[src/rtl/rx_pkg.sv]
// Shared receive-path definitions.
// Holds the default word width and sync pattern, which the decryptor also uses
// so the two bus widths cannot drift apart. Also holds the framer state type
// and a saturating counter helper.
// No ports.

package rx_pkg;

   localparam int          N_DEFAULT    = 24;
   localparam logic [23:0] SYNC_DEFAULT = 24'hB4C3A5;

   typedef enum logic [1:0] {
      HUNT,
      PAYLOAD,
      CHECK
   } rx_state_t;

   // 16-bit increment that sticks at all-ones instead of wrapping
   function automatic logic [15:0] sat_inc16(input logic [15:0] v);
      return (v == 16'hFFFF) ? v : v + 16'd1;
   endfunction

endpackage

[src/rtl/rx_word_framer_if.sv]
// Serial-in / word-out bus of the receive framer.
// Signals:
//   bit_in, bit_valid : serial bit stream into the framer
//   word_out, word_valid, word_ready : valid/ready word stream out of the framer
// Modports:
//   master : the framer (consumes bits, produces words)
//   slave  : the environment (produces bits, consumes words)

interface rx_word_framer_if
   import rx_pkg::*;
#(
   parameter int N = N_DEFAULT
) ();

   logic         bit_in;
   logic         bit_valid;
   logic [N-1:0] word_out;
   logic         word_valid;
   logic         word_ready;

   modport master (
      input  bit_in,
      input  bit_valid,
      input  word_ready,
      output word_out,
      output word_valid
   );

   modport slave (
      output bit_in,
      output bit_valid,
      output word_ready,
      input  word_out,
      input  word_valid
   );

endinterface

[src/rtl/rx_out_reg.sv]
// Single-entry valid/ready holding register with overflow detection.
// Ports:
//   clk, rst        : clock, asynchronous active-low reset
//   load, data_in   : a new word is offered this cycle
//   ready           : downstream accepts data_out when valid is high
//   data_out, valid : held word and its valid flag
//   overflow        : sticky, set when an offered word had to be dropped
// Also intended for reuse on the decryptor output.

module rx_out_reg
   import rx_pkg::*;
#(
   parameter int N = N_DEFAULT
) (
   input  logic         clk,
   input  logic         rst,
   input  logic         load,
   input  logic [N-1:0] data_in,
   input  logic         ready,
   output logic [N-1:0] data_out,
   output logic         valid,
   output logic         overflow
);

   // A new word replaces the held one only if the slot is free or is being
   // drained in the same cycle; otherwise the newcomer is lost and flagged.
   always_ff @(posedge clk or negedge rst) begin
      if (!rst) begin
         data_out <= '0;
         valid    <= 1'b0;
         overflow <= 1'b0;
      end else if (load) begin
         if (!valid || ready) begin
            data_out <= data_in;
            valid    <= 1'b1;
         end else begin
            overflow <= 1'b1;
         end
      end else if (valid && ready) begin
         valid <= 1'b0;
      end
   end

endmodule

[src/rtl/rx_word_framer.sv]
// Receive word framer: hunts for a sync word in the serial stream, then cuts
// the following payload into N-bit words (first bit in MSB) and hands them to
// the decryptor through a one-entry valid/ready register. Lock is kept across
// up to MISS_MAX-1 consecutive bad sync words (flywheel).
// Ports:
//   clk, rst  : clock, asynchronous active-low reset
//   bus       : rx_word_framer_if.master (bit input, word output handshake)
//   locked    : aligned (PAYLOAD or CHECK)
//   frame_ok  : one-cycle pulse per confirmed sync word
//   overflow  : sticky, a payload word was dropped
// Optional build macro RX_FRAMER_STATS_EN adds frame_cnt (frame_ok pulses) and
// loss_cnt (lock losses), both saturating 16-bit counters.

module rx_word_framer
   import rx_pkg::*;
#(
   parameter int         N           = N_DEFAULT,
   parameter logic [N-1:0] SYNC_WORD = N'(SYNC_DEFAULT),
   parameter int         FRAME_WORDS = 4,
   parameter int         MISS_MAX    = 3
) (
   input  logic clk,
   input  logic rst,
   rx_word_framer_if.master bus,
   output logic locked,
   output logic frame_ok,
   output logic overflow
`ifdef RX_FRAMER_STATS_EN
   ,
   output logic [15:0] frame_cnt,
   output logic [15:0] loss_cnt
`endif
);

   localparam int             BW         = $clog2(N);
   localparam logic [BW-1:0]  LAST_BIT   = BW'(N - 1);
   localparam logic [7:0]     LAST_WORD  = 8'(FRAME_WORDS - 1);
   localparam logic [3:0]     MISS_LIMIT = 4'(MISS_MAX);

   rx_state_t     state;
   logic [N-1:0]  sr;
   logic [BW-1:0] bit_cnt;
   logic [7:0]    word_cnt;
   logic [2:0]    miss_cnt;

   logic [N-1:0]  sr_next;
   logic          sync_hit;
   logic          word_done;
   logic          check_done;
   logic          miss_room;

   // Decisions are made on the shift register as it will look after this bit.
   assign sr_next    = {sr[N-2:0], bus.bit_in};
   assign sync_hit   = (sr_next == SYNC_WORD);
   assign word_done  = bus.bit_valid && (state == PAYLOAD) && (bit_cnt == LAST_BIT);
   assign check_done = bus.bit_valid && (state == CHECK) && (bit_cnt == LAST_BIT);
   assign miss_room  = (({1'b0, miss_cnt} + 4'd1) < MISS_LIMIT);

   // Framing FSM. locked is registered alongside the state so it changes on
   // the same edge as the transition. Idle cycles (no bit_valid) freeze it all.
   always_ff @(posedge clk or negedge rst) begin
      if (!rst) begin
         state    <= HUNT;
         sr       <= '0;
         bit_cnt  <= '0;
         word_cnt <= '0;
         miss_cnt <= '0;
         locked   <= 1'b0;
         frame_ok <= 1'b0;
      end else begin
         frame_ok <= 1'b0;
         if (bus.bit_valid) begin
            sr <= sr_next;
            case (state)
               HUNT: begin
                  if (sync_hit) begin
                     state    <= PAYLOAD;
                     bit_cnt  <= '0;
                     word_cnt <= '0;
                     locked   <= 1'b1;
                  end
               end
               PAYLOAD: begin
                  if (bit_cnt == LAST_BIT) begin
                     bit_cnt <= '0;
                     if (word_cnt == LAST_WORD) begin
                        word_cnt <= '0;
                        state    <= CHECK;
                     end else begin
                        word_cnt <= word_cnt + 8'd1;
                     end
                  end else begin
                     bit_cnt <= bit_cnt + BW'(1);
                  end
               end
               CHECK: begin
                  if (check_done) begin
                     bit_cnt <= '0;
                     if (sync_hit) begin
                        miss_cnt <= '0;
                        frame_ok <= 1'b1;
                        state    <= PAYLOAD;
                     end else if (miss_room) begin
                        miss_cnt <= miss_cnt + 3'd1;
                        state    <= PAYLOAD;
                     end else begin
                        // Back to hunting with every counter cleared.
                        miss_cnt <= '0;
                        word_cnt <= '0;
                        locked   <= 1'b0;
                        state    <= HUNT;
                     end
                  end else begin
                     bit_cnt <= bit_cnt + BW'(1);
                  end
               end
               default: begin
                  state  <= HUNT;
                  locked <= 1'b0;
               end
            endcase
         end
      end
   end

   rx_out_reg #(
      .N(N)
   ) u_out_reg (
      .clk      (clk),
      .rst      (rst),
      .load     (word_done),
      .data_in  (sr_next),
      .ready    (bus.word_ready),
      .data_out (bus.word_out),
      .valid    (bus.word_valid),
      .overflow (overflow)
   );

`ifdef RX_FRAMER_STATS_EN
   // Statistics counters, stepped by the same decisions the FSM takes.
   always_ff @(posedge clk or negedge rst) begin
      if (!rst) begin
         frame_cnt <= '0;
         loss_cnt  <= '0;
      end else if (check_done) begin
         if (sync_hit) begin
            frame_cnt <= sat_inc16(frame_cnt);
         end else if (!miss_room) begin
            loss_cnt <= sat_inc16(loss_cnt);
         end
      end
   end
`endif

endmodule

[src/flat_wrapper.sv]
// flat-port wrapper written by rule: the top's interface ports become plain ports
module rx_word_framer_flat import rx_pkg::*;
#(
   parameter int         N           = N_DEFAULT,
   parameter logic [N-1:0] SYNC_WORD = N'(SYNC_DEFAULT),
   parameter int         FRAME_WORDS = 4,
   parameter int         MISS_MAX    = 3
)
  (clk, rst, locked, frame_ok, overflow, bus_bit_in, bus_bit_valid, bus_word_ready, bus_word_out, bus_word_valid);
  rx_word_framer_if #(.N(N)) bus_i ();
  input  logic clk;
  input  logic rst;
  output logic locked;
  output logic frame_ok;
  output logic overflow;
  input wire logic [$bits(bus_i.bit_in)-1:0] bus_bit_in;
  input wire logic [$bits(bus_i.bit_valid)-1:0] bus_bit_valid;
  input wire logic [$bits(bus_i.word_ready)-1:0] bus_word_ready;
  output wire logic [$bits(bus_i.word_out)-1:0] bus_word_out;
  output wire logic [$bits(bus_i.word_valid)-1:0] bus_word_valid;
  assign bus_i.bit_in = bus_bit_in;
  assign bus_i.bit_valid = bus_bit_valid;
  assign bus_i.word_ready = bus_word_ready;
  assign bus_word_out = bus_i.word_out;
  assign bus_word_valid = bus_i.word_valid;
  rx_word_framer #(.N(N), .SYNC_WORD(SYNC_WORD), .FRAME_WORDS(FRAME_WORDS), .MISS_MAX(MISS_MAX)) u_core (.clk(clk), .rst(rst), .bus(bus_i), .locked(locked), .frame_ok(frame_ok), .overflow(overflow));
endmodule
[config.mk]
export PLATFORM = asap7
export DESIGN_NAME = rx_word_framer_flat
export DESIGN_NICKNAME = d
export VERILOG_FILES = /design/src/rtl/rx_pkg.sv /design/src/rtl/rx_word_framer_if.sv /design/src/rtl/rx_out_reg.sv /design/src/rtl/rx_word_framer.sv /design/src/flat_wrapper.sv
export SDC_FILE = /design/constraint.sdc
export NUM_CORES = 1
export LEC_CHECK = 0
export BUFFER_PORTS_ARGS = -buffer_cell BUFx2_ASAP7_75t_R
export CAP_MARGIN = 20
export CORE_MARGIN = 0.75
export CORE_UTILIZATION = 54
export CORNER = WC
export CTS_CLUSTER_DIAMETER = 15
export DETAILED_ROUTE_END_ITERATION = 10
export PLACE_DENSITY = 0.81
export SYNTH_ARGS = -nofsm -noshare
export SYNTH_HDL_FRONTEND = slang
export SYNTH_SLANG_ARGS = --single-unit
[constraint.sdc]
# times in ps, capacitances in fF
create_clock -name clk -period 470 [get_ports clk]
set_input_delay 47 -clock clk [delete_from_list [all_inputs] [get_ports clk]]
set_output_delay 47 -clock clk [all_outputs]
set_load 5 [all_outputs]
# --- Word level (Yosys, flattened, before mapping) ---
# Cells that the tools add are included.
totals:
  regBits: 69
  latchBits: 0
  ram_bits: 0
  mem_bits_ro: 0
  input_bits: 5
  output_inout_bits: 28
  wordCells: 79
  memories: 0
op_classes:
  add_sub_neg: 4
  mul: 0
  div_mod_pow: 0
  magnitude_cmp: 1
  n_eq_ne: 12
  n_shift: 0
  mux: 32
  bitwise_logic: 2
  reduce_logical: 18
ops:
  columns: ["cell", "n"]
  rows:
  - ["$mux 8", 6]
  - ["$eq 24x24->1 const B", 1]
  - ["$pmux 8 s3", 1]
  - ["$mux 5", 3]
  - ["$pmux 5 s3", 1]
  - ["$mux 1", 12]
  - ["$mux 2", 5]
  - ["$add 8x1->8 const B", 1]
  - ["$eq 8x2->1 const B", 1]
  - ["$ne 2x2->1 const B", 4]
  - ["$reduce_and 7->1", 1]
  - ["$mux 3", 2]
  - ["$ne 2x1->1 const B", 3]
  - ["$pmux 2 s3", 1]
  - ["$reduce_and 2->1", 3]
  - ["$reduce_and 3->1", 2]
  - ["$reduce_and 6->1", 1]
  - ["$add 5x1->5 const B", 1]
  - ["$eq 5x5->1 const B", 1]
  - ["$logic_and 1x1->1", 5]
  - ["$reduce_and 5->1", 1]
  - ["$add 3x1->4 const B", 1]
  - ["$lt 4x2->1 const B", 1]
  - ["$add 3x1->3 const B", 1]
  - ["other kinds (9)", 10]

# --- Logic depth before layout (Yosys ltp) ---
# Gate-level depths: netlist (run 1).
logic_depth:
  word_depth: 6
  depth_mapped: 8
  mapped_depth_nobuf: 7

# --- Hierarchy ---
# A second synthesis (run 1) with hierarchy kept.
hier_totals:
  cells_unflattened: 360
  hier_area_um2: 51.322
by_module_without_submodules:
  columns: ["module", "n_inst", "cells_each", "area_per_inst_um2", "seq_area_each_um2"]
  rows:
  - ["rx_word_framer", 1, 246, 33.665, 15.921]
  - ["rx_out_reg", 1, 114, 17.656, 9.856]

# --- Worst setup path after synthesis (run 1) ---
# Ideal clock, no wire load.
synth_path:
  path_type: "register -> register"
  from: "reg u_core.bit_cnt[0]"
  to: "reg u_core.word_cnt[2]"
  setup_ps: 39.2
  arrival_time_ps: 437.6
  required_ps: 430.8
  slack_ps: -6.8
  stages_incl_launch_ff: 8
  n_path_buf: 0
  period_less_slack_ps: 476.8
  path_cell_list: "DFFASRHQNx1 NOR3x2 AND4x2 OA22x2 NAND2x2 AO31x2 OR5x1 OAI21x1"
synth_between:
  elab_chain_cells: 4
  word_cells_on_any_way: 5
  classes_between: "eq/ne (3); reduce/logical (2)"
synth_rtl:
  columns: ["element", "line_no", "rtl"]
  rows:
  - ["start: declaration", "rx_word_framer.sv:42", "logic [BW-1:0] bit_cnt;"]
  - ["start signal: assignment", "rx_word_framer.sv:93", "bit_cnt <= bit_cnt + BW'(1);"]
  - ["start signal: assignment", "rx_word_framer.sv:114", "bit_cnt <= bit_cnt + BW'(1);"]
  - ["$eq 5x5->1 *", "rx_word_framer.sv:56, rx_word_framer.sv:84", null]
  - ["$logic_and 1x1->1", "rx_word_framer.sv:56", "assign check_done = bus.bit_valid && (state == CHECK) && (bit_cnt == LAST_BIT);"]
  - ["$ne 2x1->1 (no line)", null, null]
  - ["$reduce_and 7->1 (no line) *", null, null]
  - ["end signal: assignment", "rx_word_framer.sv:90", "word_cnt <= word_cnt + 8'd1;"]
  - ["end: declaration", "rx_word_framer.sv:43", "logic [7:0] word_cnt;"]
# Every way passes the cells marked *; elsewhere a longest branch is shown, timed or not.
# A chain may end at the register's enable or synchronous reset.

# --- Worst setup path in the final report (run 1) ---
layout_path:
  from: "reg u_core.sr[19]"
  to: "reg u_core.word_cnt[2]"
layout_between:
  elab_chain_cells: 3
  word_cells_on_any_way: 4
  classes_between: "eq/ne (3); reduce/logical (1)"
layout_rtl:
  columns: ["element", "line_no", "rtl"]
  rows:
  - ["start: declaration", "rx_word_framer.sv:41", "logic [N-1:0] sr;"]
  - ["start signal: assignment", "rx_word_framer.sv:73", "sr <= sr_next;"]
  - ["$eq 24x24->1 *", "rx_word_framer.sv:54", "assign sync_hit = (sr_next == SYNC_WORD);"]
  - ["$ne 2x2->1 (no line) or $ne 2x1->1 (tied branches)", null, null]
  - ["$reduce_and 7->1 (no line) *", null, null]
# Marks and branches as above.

==> metrics.txt, run 1 <==
layout cell share with drive strength beyond 1 33.8%; Die Span Y 11.0 um; gr ovfl total 0; CP required 537 ps; first-pass GRT wire length approximately 1.4 mm; worst path bufs/invs 1; Max-Slew Margin vs Limit 52.6%; crit-path max cell delay 111 ps; CTS tree done; Clk Latency, worst-skew pair 98 ps; DR WL/cell 1.52 um; Top delay family on crit path simple AND/OR/NAND/NOR gates; post-route minimum period 461 ps; Final nets ~470; Tot Pwr 0.474 mW; Sink Count 68; endpoints failing setup 0; clock root cell BUFx2; DRT Pass-1 Iters 3; Final Hold Vio Count 0; gpl congestion 0.532; CP max FO 9; Peak supply drop around 3 mV; DR vias/cell 6.27; crit path cell chain INVx2, AND4x1, AND5x1, NAND3x1, AO31x2, OR5x1, OAI21x1; PortBufs 32; # IOs 33; detailed-route via count 3398; initial core utilization ~56%; kind of critical path flip-flop to flip-flop; Core Area 86.8 sq um; FMAX around 2.2 GHz; violation count after the first detailed-routing iteration slightly below 100; crit share post-route 98.1%; non-filler cells, final 542; Leak Pwr just under 600 nW; dpl cells 515; Synth Warn # 1; Max Cap Viol 0; count of different cell masters after synthesis 29; filler cell count 453; final slew viol count 0; DRC errors left 0; CP max stage cell DFFASRHQNx1; clk buf depth 2; Crit path arrival time 528 ps; critical path endpoint category flip-flop; P per Cell Area 7950 mW/mm^2; vias in the first global route approximately 3200; hold crit path type input port to async pin; DRT Wirelength 825 um; clock buffer count from CTS 9; area grow syn2layout 22.1%; pin count of the biggest net entering global routing 34; Main synth FF type DFFASRHQNx1; # H-tree levels 3; antenna-violating nets left 0; register area share after synthesis 52.8%; die width 11.0 um; Core Rows 34; CP Depth 7; reg2reg path depth 7; synthesized area 48.8 sq um; DP HPWL 587 um; actual slew at the worst max-slew pin ~150 ps; Tot GR Track Use about 8.9%; status completed; flops & latches, synth 68; Startpoint Class flip-flop; fraction of registers with async set/reset 100%; ANT cells 0; die area around 120 sq um; clock skew ~9.7 ps; Syn Inst Count around 330; clock transition at the registers of the reported paths 56 ps; Mapped Avg Cell Area 0.146 sq um
kinds of logic after synthesis:
group / share of synthesized area, %
AND/OR/NAND/NOR: 21.1
AO/OA/AOI/OAI: 18.6
buffers and inverters: 7.41
flip-flops: 52.8
other: 0.0896
through the flow:
step | instance area, sq um | util (%) | hold WS, ps | setup TNS [ps] | worst slack, ps
5_1_grt | 59.6 | 68.7 | 1.56 | -5.11 | -5.11
3_3_place_gp | 57.2 | 65.9 | 81.7 | 0 | 23.9
3_5_place_dp | 57.2 | 65.9 | 81.9 | 0 | 12.4
6_report | 59.6 | 68.7 | 1.68 | 0 | 8.87
4_1_cts | 59.1 | 68.2 | 0.731 | 0 | 4.15
2_1_floorplan | 51.8 | - | 18.8 | -3.64 | -3.64
worst paths after layout:
path / start / end / slack [ps]
worst min register to register: u_core.u_out_reg.overflow$_DFFE_PN0P_ / u_core.u_out_reg.overflow$_DFFE_PN0P_ / 81
min in group clk: bus_bit_in / u_core.sr[0]$_DFFE_PN0P_ / 28
worst max-delay path: u_core.sr[19]$_DFFE_PN0P_ / u_core.word_cnt[2]$_DFFE_PN0P_ / 9
worst max register to register: u_core.sr[19]$_DFFE_PN0P_ / u_core.word_cnt[2]$_DFFE_PN0P_ / 9
worst min-delay path: rst / u_core.u_out_reg.data_out[17]$_DFFE_PN0P_ / 2
max in group asynchronous: rst / u_core.word_cnt[4]$_DFFE_PN0P_ / 325
layer usage:
metal | share of wire (%) | wire length, um | global-route usage [%] | up-vias
M3 | 53 | 436 | 18.6 | 188
M7 | 0 | 0 | 0 | -
M1 | - | - | - | 1287
M4 | 9.1 | 75 | 2.55 | 26
M2 | 36 | 296 | 19.6 | 1897
M5 | 2.2 | 18 | 2.44 | 0
M6 | 0 | 0 | 0 | 0
cells in the mapped netlist (2+ instances only):
master        n  share of area [%]
AO32x1        2               0.48
DFFASRHQNx1  68                 53
AOI21x1      12                2.9
OAI22x1       2               0.60
NAND2x1      47                8.4
AND3x1        9                1.6
AO21x1       19                3.4
OR3x1         7                1.3
AND4x1        6                1.3
BUFx2        10                1.5
AND2x2       16                2.9
BUFx5         3               0.72
INVx1        54                4.8
AND5x1        3               0.72
AND4x2        4               0.96
OAI21x1       5                1.2
OA21x2       43                9.0
NOR2x1        8                1.4
OR2x2         3               0.54
BUFx3         2               0.36
OR4x1         3               0.63
registers in the layout, indices dropped and copies added (netlist names):
name and cells:
u_core.u_out_reg.valid 1, u_core.u_out_reg.overflow 1, u_core.state 2, u_core.locked 1, u_core.miss_cnt 2, u_core.frame_ok 1
u_core.bit_cnt 5, u_core.word_cnt 8, u_core.u_out_reg.data_out 24, u_core.sr 23
cell usage in the layout (no fill, tap or decap), types with 4 or more instances in the layout:
master | netlist | routed
NAND2x1 | 47 | 47
AND4x1 | 6 | 6
AND4x2 | 4 | 4
AND2x2 | 16 | 16
OAI21x1 | 5 | 5
BUFx3 | 2 | 5
AOI21x1 | 12 | 12
OR3x1 | 7 | 7
AND3x1 | 9 | 8
DFFASRHQNx1 | 68 | 68
INVx1 | 54 | 53
NOR2x1 | 8 | 8
AO21x1 | 19 | 19
OA21x2 | 43 | 43
TIEHIx1 | 1 | 68
BUFx2 | 10 | 73
worst min-delay path: cells and delay by family:
family / cells / cell delay, ps
buffers and inverters: 3 / 110
what timing repair did:
item                                   in CTS  in global routing
endpoints found under the hold margin      46                  3
gates resized for setup                     0                  2
hold buffers                                5                  2
setup buffers                               0                  4
setup endpoints to repair                   0                  6
final cells by class:
type,instances,area [sq um],share of cell area [%]
flip-flops and latches,68,25.8,43.2
multi-input cells,196,19.4,32.6
repair buffers,72,5.51,9.25
tie cells,68,2.97,4.99
inverters,54,2.38,3.99
well taps,68,1.98,3.33
clock buffers,12,1.21,2.03
clock inverters,4,0.365,0.612
report_power, final:
part	internal, mW	switching, mW
logic	0.0768	0.108
registers	0.179	0.0220
clock network	0.0371	0.0499
total	0.293	0.180
No activity file was read; power rests on OpenSTA's default activity.
==> run 2: changes to the inputs <==
==> constraint.sdc (replaced) <==
# times in ps, capacitances in fF
create_clock -name clk -period 470 [get_ports clk]
set_input_delay 94 -clock clk [delete_from_list [all_inputs] [get_ports clk]]
set_output_delay 94 -clock clk [all_outputs]
set_load 5 [all_outputs]
==> run 2 against run 1 <==
Highest routed layer unchanged; die area unchanged; design area decreased by 1.4%; combinational power barely moved; sequential cell count unchanged; clock-buffer cell count down 1; maximum frequency is 0.10% lower; via count decreased by 2.1%; global-route usage shrank 0.25 points; sequential share of layout area increased by 0.63 points; non-clock buffer count shrank 9; worst hold slack gained 5.1 ps.
==> metrics.txt, run 2 (synthesis gave the netlist of run 1 again) <==
clock root cell BUFx2; actual slew at the worst max-slew pin 166 ps (+14.5 ps); Net Sw Frac 38.8% (+0.80 points); area grow syn2layout 20.3%; Sw Pwr 0.180 mW (about the same); Max-Slew Margin vs Limit 48.1% (-4.5 points); combinational fraction of design power 39.6% (+0.5 points); worst path bufs/invs 1 (unchanged); clock transition at the registers of the reported paths 56 ps (about the same); final instance area 58.7 sq um (-1.4%); die width 11.0 um (unchanged); Leak Pwr 564 nW (-2.5%); ANT cells 0 (unchanged); clock skew 12.6 ps (+2.88 ps); clk buf depth 2 (unchanged); CTS tree done; crit share post-route 98.2% (+0.10 points); violation count after the first detailed-routing iteration 49 (-51%); RSZ-0062 raised after global routing no; CP max stage cell DFFASRHQNx1; initial core utilization 56.3% (unchanged); filler cell count 467 (+3.1%); P_int 0.283 mW (-3.4%); DR WL/cell 1.53 um (+0.21%); post-route minimum period 462 ps (+0.485 ps); endpoints failing setup 0 (unchanged); DRC errors left 0 (unchanged); Placed Instance Area 57.2 sq um (about the same); CP max FO 9 (unchanged); # IOs 33 (unchanged); critical path endpoint category flip-flop; Tot GR Track Use 8.61% (-0.25 points); hold crit path type input port to async pin; gr ovfl total 0 (unchanged); clock buffer count from CTS 9 (unchanged); dpl ws 17.4 ps (+4.97 ps); Core Area 86.8 sq um (unchanged); DRT Pass-1 Iters 3 (unchanged); P per Cell Area 7890 mW/mm^2 (-0.69%); FMAX 2.17 GHz (-0.10%); Peak supply drop 3.05 mV (+2.1%); part of the power in registers 43.4% (+0.9 points); pin count of the biggest net entering global routing 36 (+5.9%); Crit path arrival time 525 ps (-3 ps); die area 121 sq um (unchanged); final slew viol count 0 (unchanged); layout cell share with drive strength beyond 1 32.3% (-1.5 points); Core Rows 34 (unchanged); Top delay family on crit path simple AND/OR/NAND/NOR gates; status completed; Clk Latency, worst-skew pair 100 ps (+2 ps); crit path cell chain INVx1, AND4x1, AND5x1, NAND3x1, AO31x2, OR5x1, OAI21x1; Largest regs u_core.u_out_reg.data_out x24, u_core.sr x23, u_core.word_cnt x8; Final Hold Vio Count 0 (unchanged); Reg area 25.8 sq um (unchanged); Max Cap Viol 0 (unchanged); antenna-violating nets left 0 (unchanged); gpl congestion 0.536 (+0.83%); Final WS setup 8.39 ps (-0.485 ps); crit-path max cell delay 104 ps (-7 ps); most flop-heavy register u_core.u_out_reg.data_out; # H-tree levels 3 (unchanged); PortBufs 32 (unchanged); CTS Hold Bufs 0 (-5); Die Span Y 11.0 um (unchanged); Largest register FFs 24 (unchanged); Startpoint Class flip-flop; Final nets 465 (-1.9%); DR vias/cell 6.24 (-0.47%); first-pass GRT wire length 1.38 mm (-2.3%); clock power share 16.9% (-1.5 points); DRT Wirelength 813 um (-1.5%); vias in the first global route 3129 (-0.92%); Sink Count 68 (unchanged); most frequent cells in the layout DFFASRHQNx1 (68), TIEHIx1 (68), BUFx2 (65); CP required 533 ps (-4 ps); kind of critical path flip-flop to flip-flop; Multi-input gate area 19.4 sq um (unchanged); DP HPWL 596 um (+1.6%); detailed-route via count 3326 (-2.1%)
==> run 2: changes by cell type in the layout (fill, tap and decap cells not counted) <==
cell | before | now
BUFx2 | 73 | 65
BUFx5 | 1 | 0
BUFx6f | 2 | 3
BUFx8 | 2 | 0
INVx1 | 53 | 54
INVx2 | 1 | 0
INVx3 | 2 | 3
INVx5 | 1 | 2
INVx6 | 1 | 0
==> run 2: stage by stage <==
stage / util [%] / power, mW / hold slack, ps / TNS, ps / cells
finish: 67.7 / 0.464 / 6.74 / 0 / 533
global route: 67.7 / 0.479 / 7.12 / 0 / 533
CTS: 67.5 / 0.463 / 11.2 / 0 / 531
detailed placement: 66.0 / 0.389 / 83.1 / 0 / 515
global placement: 66.0 / 0.386 / 81.7 / 0 / 515
floorplan: - / 0.340 / 65.8 / -3.64 / 401
==> run 2: final cells by class <==
type / instances / share of cell area [%]
clock buffer: 11 / 1.59
multi-input combinational: 196 / 33.0
inverter: 54 / 4.02
timing repair buffer: 63 / 8.31
tap: 68 / 3.38
tie: 68 / 5.06
clock inverter: 5 / 0.720
sequential: 68 / 43.9
==> run 2: what timing repair did <==
item	4_1_cts	5_1_grt
setup buffers	0	2
gates resized for setup	0	1
endpoints found under the setup margin	0	4
==> run 2: final timing paths <==
kind,to,start,cells past startpoint,slack [ps]
max,u_core.word_cnt[2]$_DFFE_PN0P_,u_core.sr[19]$_DFFE_PN0P_,7,8
min,u_core.u_out_reg.data_out[14]$_DFFE_PN0P_,rst,1,7
max reg2reg,u_core.word_cnt[2]$_DFFE_PN0P_,u_core.sr[19]$_DFFE_PN0P_,7,8
min reg2reg,u_core.u_out_reg.overflow$_DFFE_PN0P_,u_core.u_out_reg.overflow$_DFFE_PN0P_,1,80
max in group asynchronous,u_core.sr[7]$_DFFE_PN0P_,rst,2,322
min in group clk,u_core.sr[0]$_DFFE_PN0P_,bus_bit_in,2,19
==> run 2: power by group through the flow <==
stage | registers [mW] | logic, mW | clock network [mW]
3_5_place_dp | 0.206 | 0.183 | 0
2_1_floorplan | 0.207 | 0.133 | 0
6_report | 0.201 | 0.184 | 0.0785
5_1_grt | 0.204 | 0.193 | 0.0828
4_1_cts | 0.202 | 0.183 | 0.0782
3_3_place_gp | 0.205 | 0.181 | 0
==> run 2: layer usage <==
metal	global-route usage [%]	routed length [um]	part of all wire (%)	up-vias
M1	-	-	-	1269
M2	19.1	295	36	1877
M3	17.9	429	53	151
M4	2.61	68	8.4	29
M5	2.51	19	2.3	0
M6	0	0	0	0
M7	0	0	0	-
==> run 3: changes to the inputs <==
Settings changed: RECOVER_POWER from default to 50.
==> run 3 against run 2 <==
Global-route usage did not move; sequential power barely moved; sequential cell count is the same; first-iteration DRC count is 8.2% lower; maximum frequency is 0.29% higher; worst setup slack gained 1.3 ps; register-to-register slack about the same; via count grew 0.39%; clock skew barely moved; design area decreased by 0.20%; largest cell class unchanged.
==> metrics.txt, run 3 (synthesis gave the netlist of run 1 again) <==
clock root cell BUFx2; CP required 533 ps (about the same); Die Span Y 11.0 um (unchanged); Largest register FFs 24 (unchanged); initial core utilization 56.3% (unchanged); layout cell share with drive strength beyond 1 32.3% (unchanged); final slew viol count 0 (unchanged); FMAX 2.17 GHz (+0.29%); DR vias/cell 6.26 (+0.39%); DP HPWL 596 um (unchanged); non-filler cells, final 533 (unchanged); M2 Routed Length 290 um (-1.7%); first-pass GRT wire length 1.38 mm (unchanged); CP max FO 9 (unchanged); final instance area 58.6 sq um (-0.20%); crit share post-route 97.9% (-0.28 points); Core Rows 34 (unchanged); die width 11.0 um (unchanged); most frequent cells in the layout BUFx2 (69), DFFASRHQNx1 (68), TIEHIx1 (68); Worst R2R Start u_core.sr[19]$_DFFE_PN0P_; RR Endpoint u_core.word_cnt[2]$_DFFE_PN0P_; Final Hold Vio Count 0 (unchanged); Final nets 465 (unchanged); DR WL/cell 1.53 um (unchanged); gpl congestion 0.536 (unchanged); Max-Slew Margin vs Limit 25.1% (-23 points); Min-Delay Path Depth 2; P_int 0.283 mW (about the same); CTS tree done; CP max stage cell DFFASRHQNx1; clock buffer count from CTS 9 (unchanged); reg2reg path depth 7 (unchanged); clock power share 16.9% (about the same); critical path endpoint category flip-flop; crit path cell chain INVx1, AND4x1, AND5x1, NAND3x1, AO31x2, OR5x1, OAI21x1; Tot GR Track Use 8.61% (unchanged); Hold Path Sink u_core.sr[0]$_DFFE_PN0P_; dpl cells 515 (unchanged); Core Area 86.8 sq um (unchanged); gr ovfl total 0 (unchanged); setup TNS 0 ps (unchanged); fin util 67.6% (-0.13 points); DRC errors left 0 (unchanged); pin count of the biggest net entering global routing 36 (unchanged); Max Cap Viol 0 (unchanged); # H-tree levels 3 (unchanged); part of the power in registers 43.5% (about the same); ANT cells 0 (unchanged); vias in the first global route 3129 (unchanged); Net Sw Frac 38.8% (about the same); P per Cell Area 7900 mW/mm^2 (+0.12%); PortBufs 32 (unchanged); clock transition at the registers of the reported paths 61 ps (+5 ps); M3 wire length 431 um (+0.47%); combinational fraction of design power 39.6% (about the same); crit-path max cell delay 104 ps (about the same); Peak supply drop 3.05 mV (about the same); Largest regs u_core.u_out_reg.data_out x24, u_core.sr x23, u_core.word_cnt x8; Startpoint Class flip-flop; die area 121 sq um (unchanged); violation count after the first detailed-routing iteration 45 (-8.2%); kind of critical path flip-flop to flip-flop; area grow syn2layout 20.1%; clk buf depth 2 (unchanged); Final WS setup 9.71 ps (+1.33 ps); worst hold slack 19.7 ps (+13.0 ps); leading cell type in the layout, fill and taps excluded BUFx2; dpl ws 17.4 ps (unchanged); Sink Count 68 (unchanged); endpoints failing setup 0 (unchanged); DRT Wirelength 813 um (unchanged); actual slew at the worst max-slew pin 240 ps (+73.5 ps); most flop-heavy register u_core.u_out_reg.data_out; Clk Latency, worst-skew pair 100 ps (about the same); post-route minimum period 460 ps (-1.33 ps); antenna-violating nets left 0 (unchanged); Hold Startpoint bus_bit_in; Placed Instance Area 57.2 sq um (unchanged); clock skew 12.6 ps (+0.0256 ps); DRT Pass-1 Iters 2 (-1); # IOs 33 (unchanged); r2r setup slk 10 ps (about the same); routed wl M4 72 um (+5.9%); Sw Pwr 0.180 mW (-0.11%); hold crit path type input port to flip-flop; Tot Pwr 0.463 mW (about the same); RSZ-0062 raised after global routing no; status completed; detailed-route via count 3339 (+0.39%); Leak Pwr 561 nW (-0.59%); Crit path arrival time 523 ps (-2 ps)
-- run 3: changes by cell type in the layout (fill, tap and decap cells not counted) --
cell / before / now
BUFx2: 65 / 69
BUFx3: 5 / 2
BUFx6f: 3 / 2
-- run 3: layer usage --
layer	share of wire [%]	global-route usage (%)
M2	36	19.1
M6	0	0
M3	53	17.9
M7	0	0
M4	8.9	2.61
M5	2.3	2.51
-- run 3: repair_timing --
| action | CTS | global route |
|---|---|---|
| endpoints found under the setup margin | 0 | 4 |
| hold buffers | 0 | 0 |
| setup buffers | 0 | 2 |
| gates resized for setup | 0 | 1 |
-- run 3: worst max-delay path by stage --
stage,cells after the start,start,to
after detailed placement,7,u_core.sr[19]$_DFFE_PN0P_,u_core.bit_cnt[2]$_DFFE_PN0P_
after CTS,7,u_core.sr[19]$_DFFE_PN0P_,u_core.word_cnt[2]$_DFFE_PN0P_
after global routing,7,u_core.bit_cnt[2]$_DFFE_PN0P_,u_core.word_cnt[2]$_DFFE_PN0P_
after global placement,7,u_core.sr[19]$_DFFE_PN0P_,u_core.bit_cnt[2]$_DFFE_PN0P_
final,7,u_core.sr[19]$_DFFE_PN0P_,u_core.word_cnt[2]$_DFFE_PN0P_
after floorplan,7,u_core.bit_cnt[0]$_DFFE_PN0P_,u_core.word_cnt[2]$_DFFE_PN0P_
-- run 3: layout make-up --
cell class / instances / area (sq um)
repair buffers: 63 / 4.77
multi-input cells: 196 / 19.4
inverters: 54 / 2.36
well taps: 68 / 1.98
clock inverters: 5 / 0.423
flip-flops and latches: 68 / 25.8
clock buffers: 11 / 0.933
tie cells: 68 / 2.97
fillers: 470 / 28.1
-- run 3: power groups by stage --
stage	logic [mW]	registers [mW]	clock network, mW
floorplan	0.133	0.207	0
global placement	0.181	0.205	0
detailed placement	0.183	0.206	0
CTS	0.183	0.202	0.0782
global route	0.192	0.204	0.0828
finish	0.183	0.201	0.0783
-- run 3: critical path, delay by kind of cell, from the launching register on --
kind / cells / cell delay (ps)
AOI/OAI and AO/OA: 2 / 63
buffers and inverters: 1 / 31
and+or+nand+nor: 4 / 228
DFF: 1 / 104
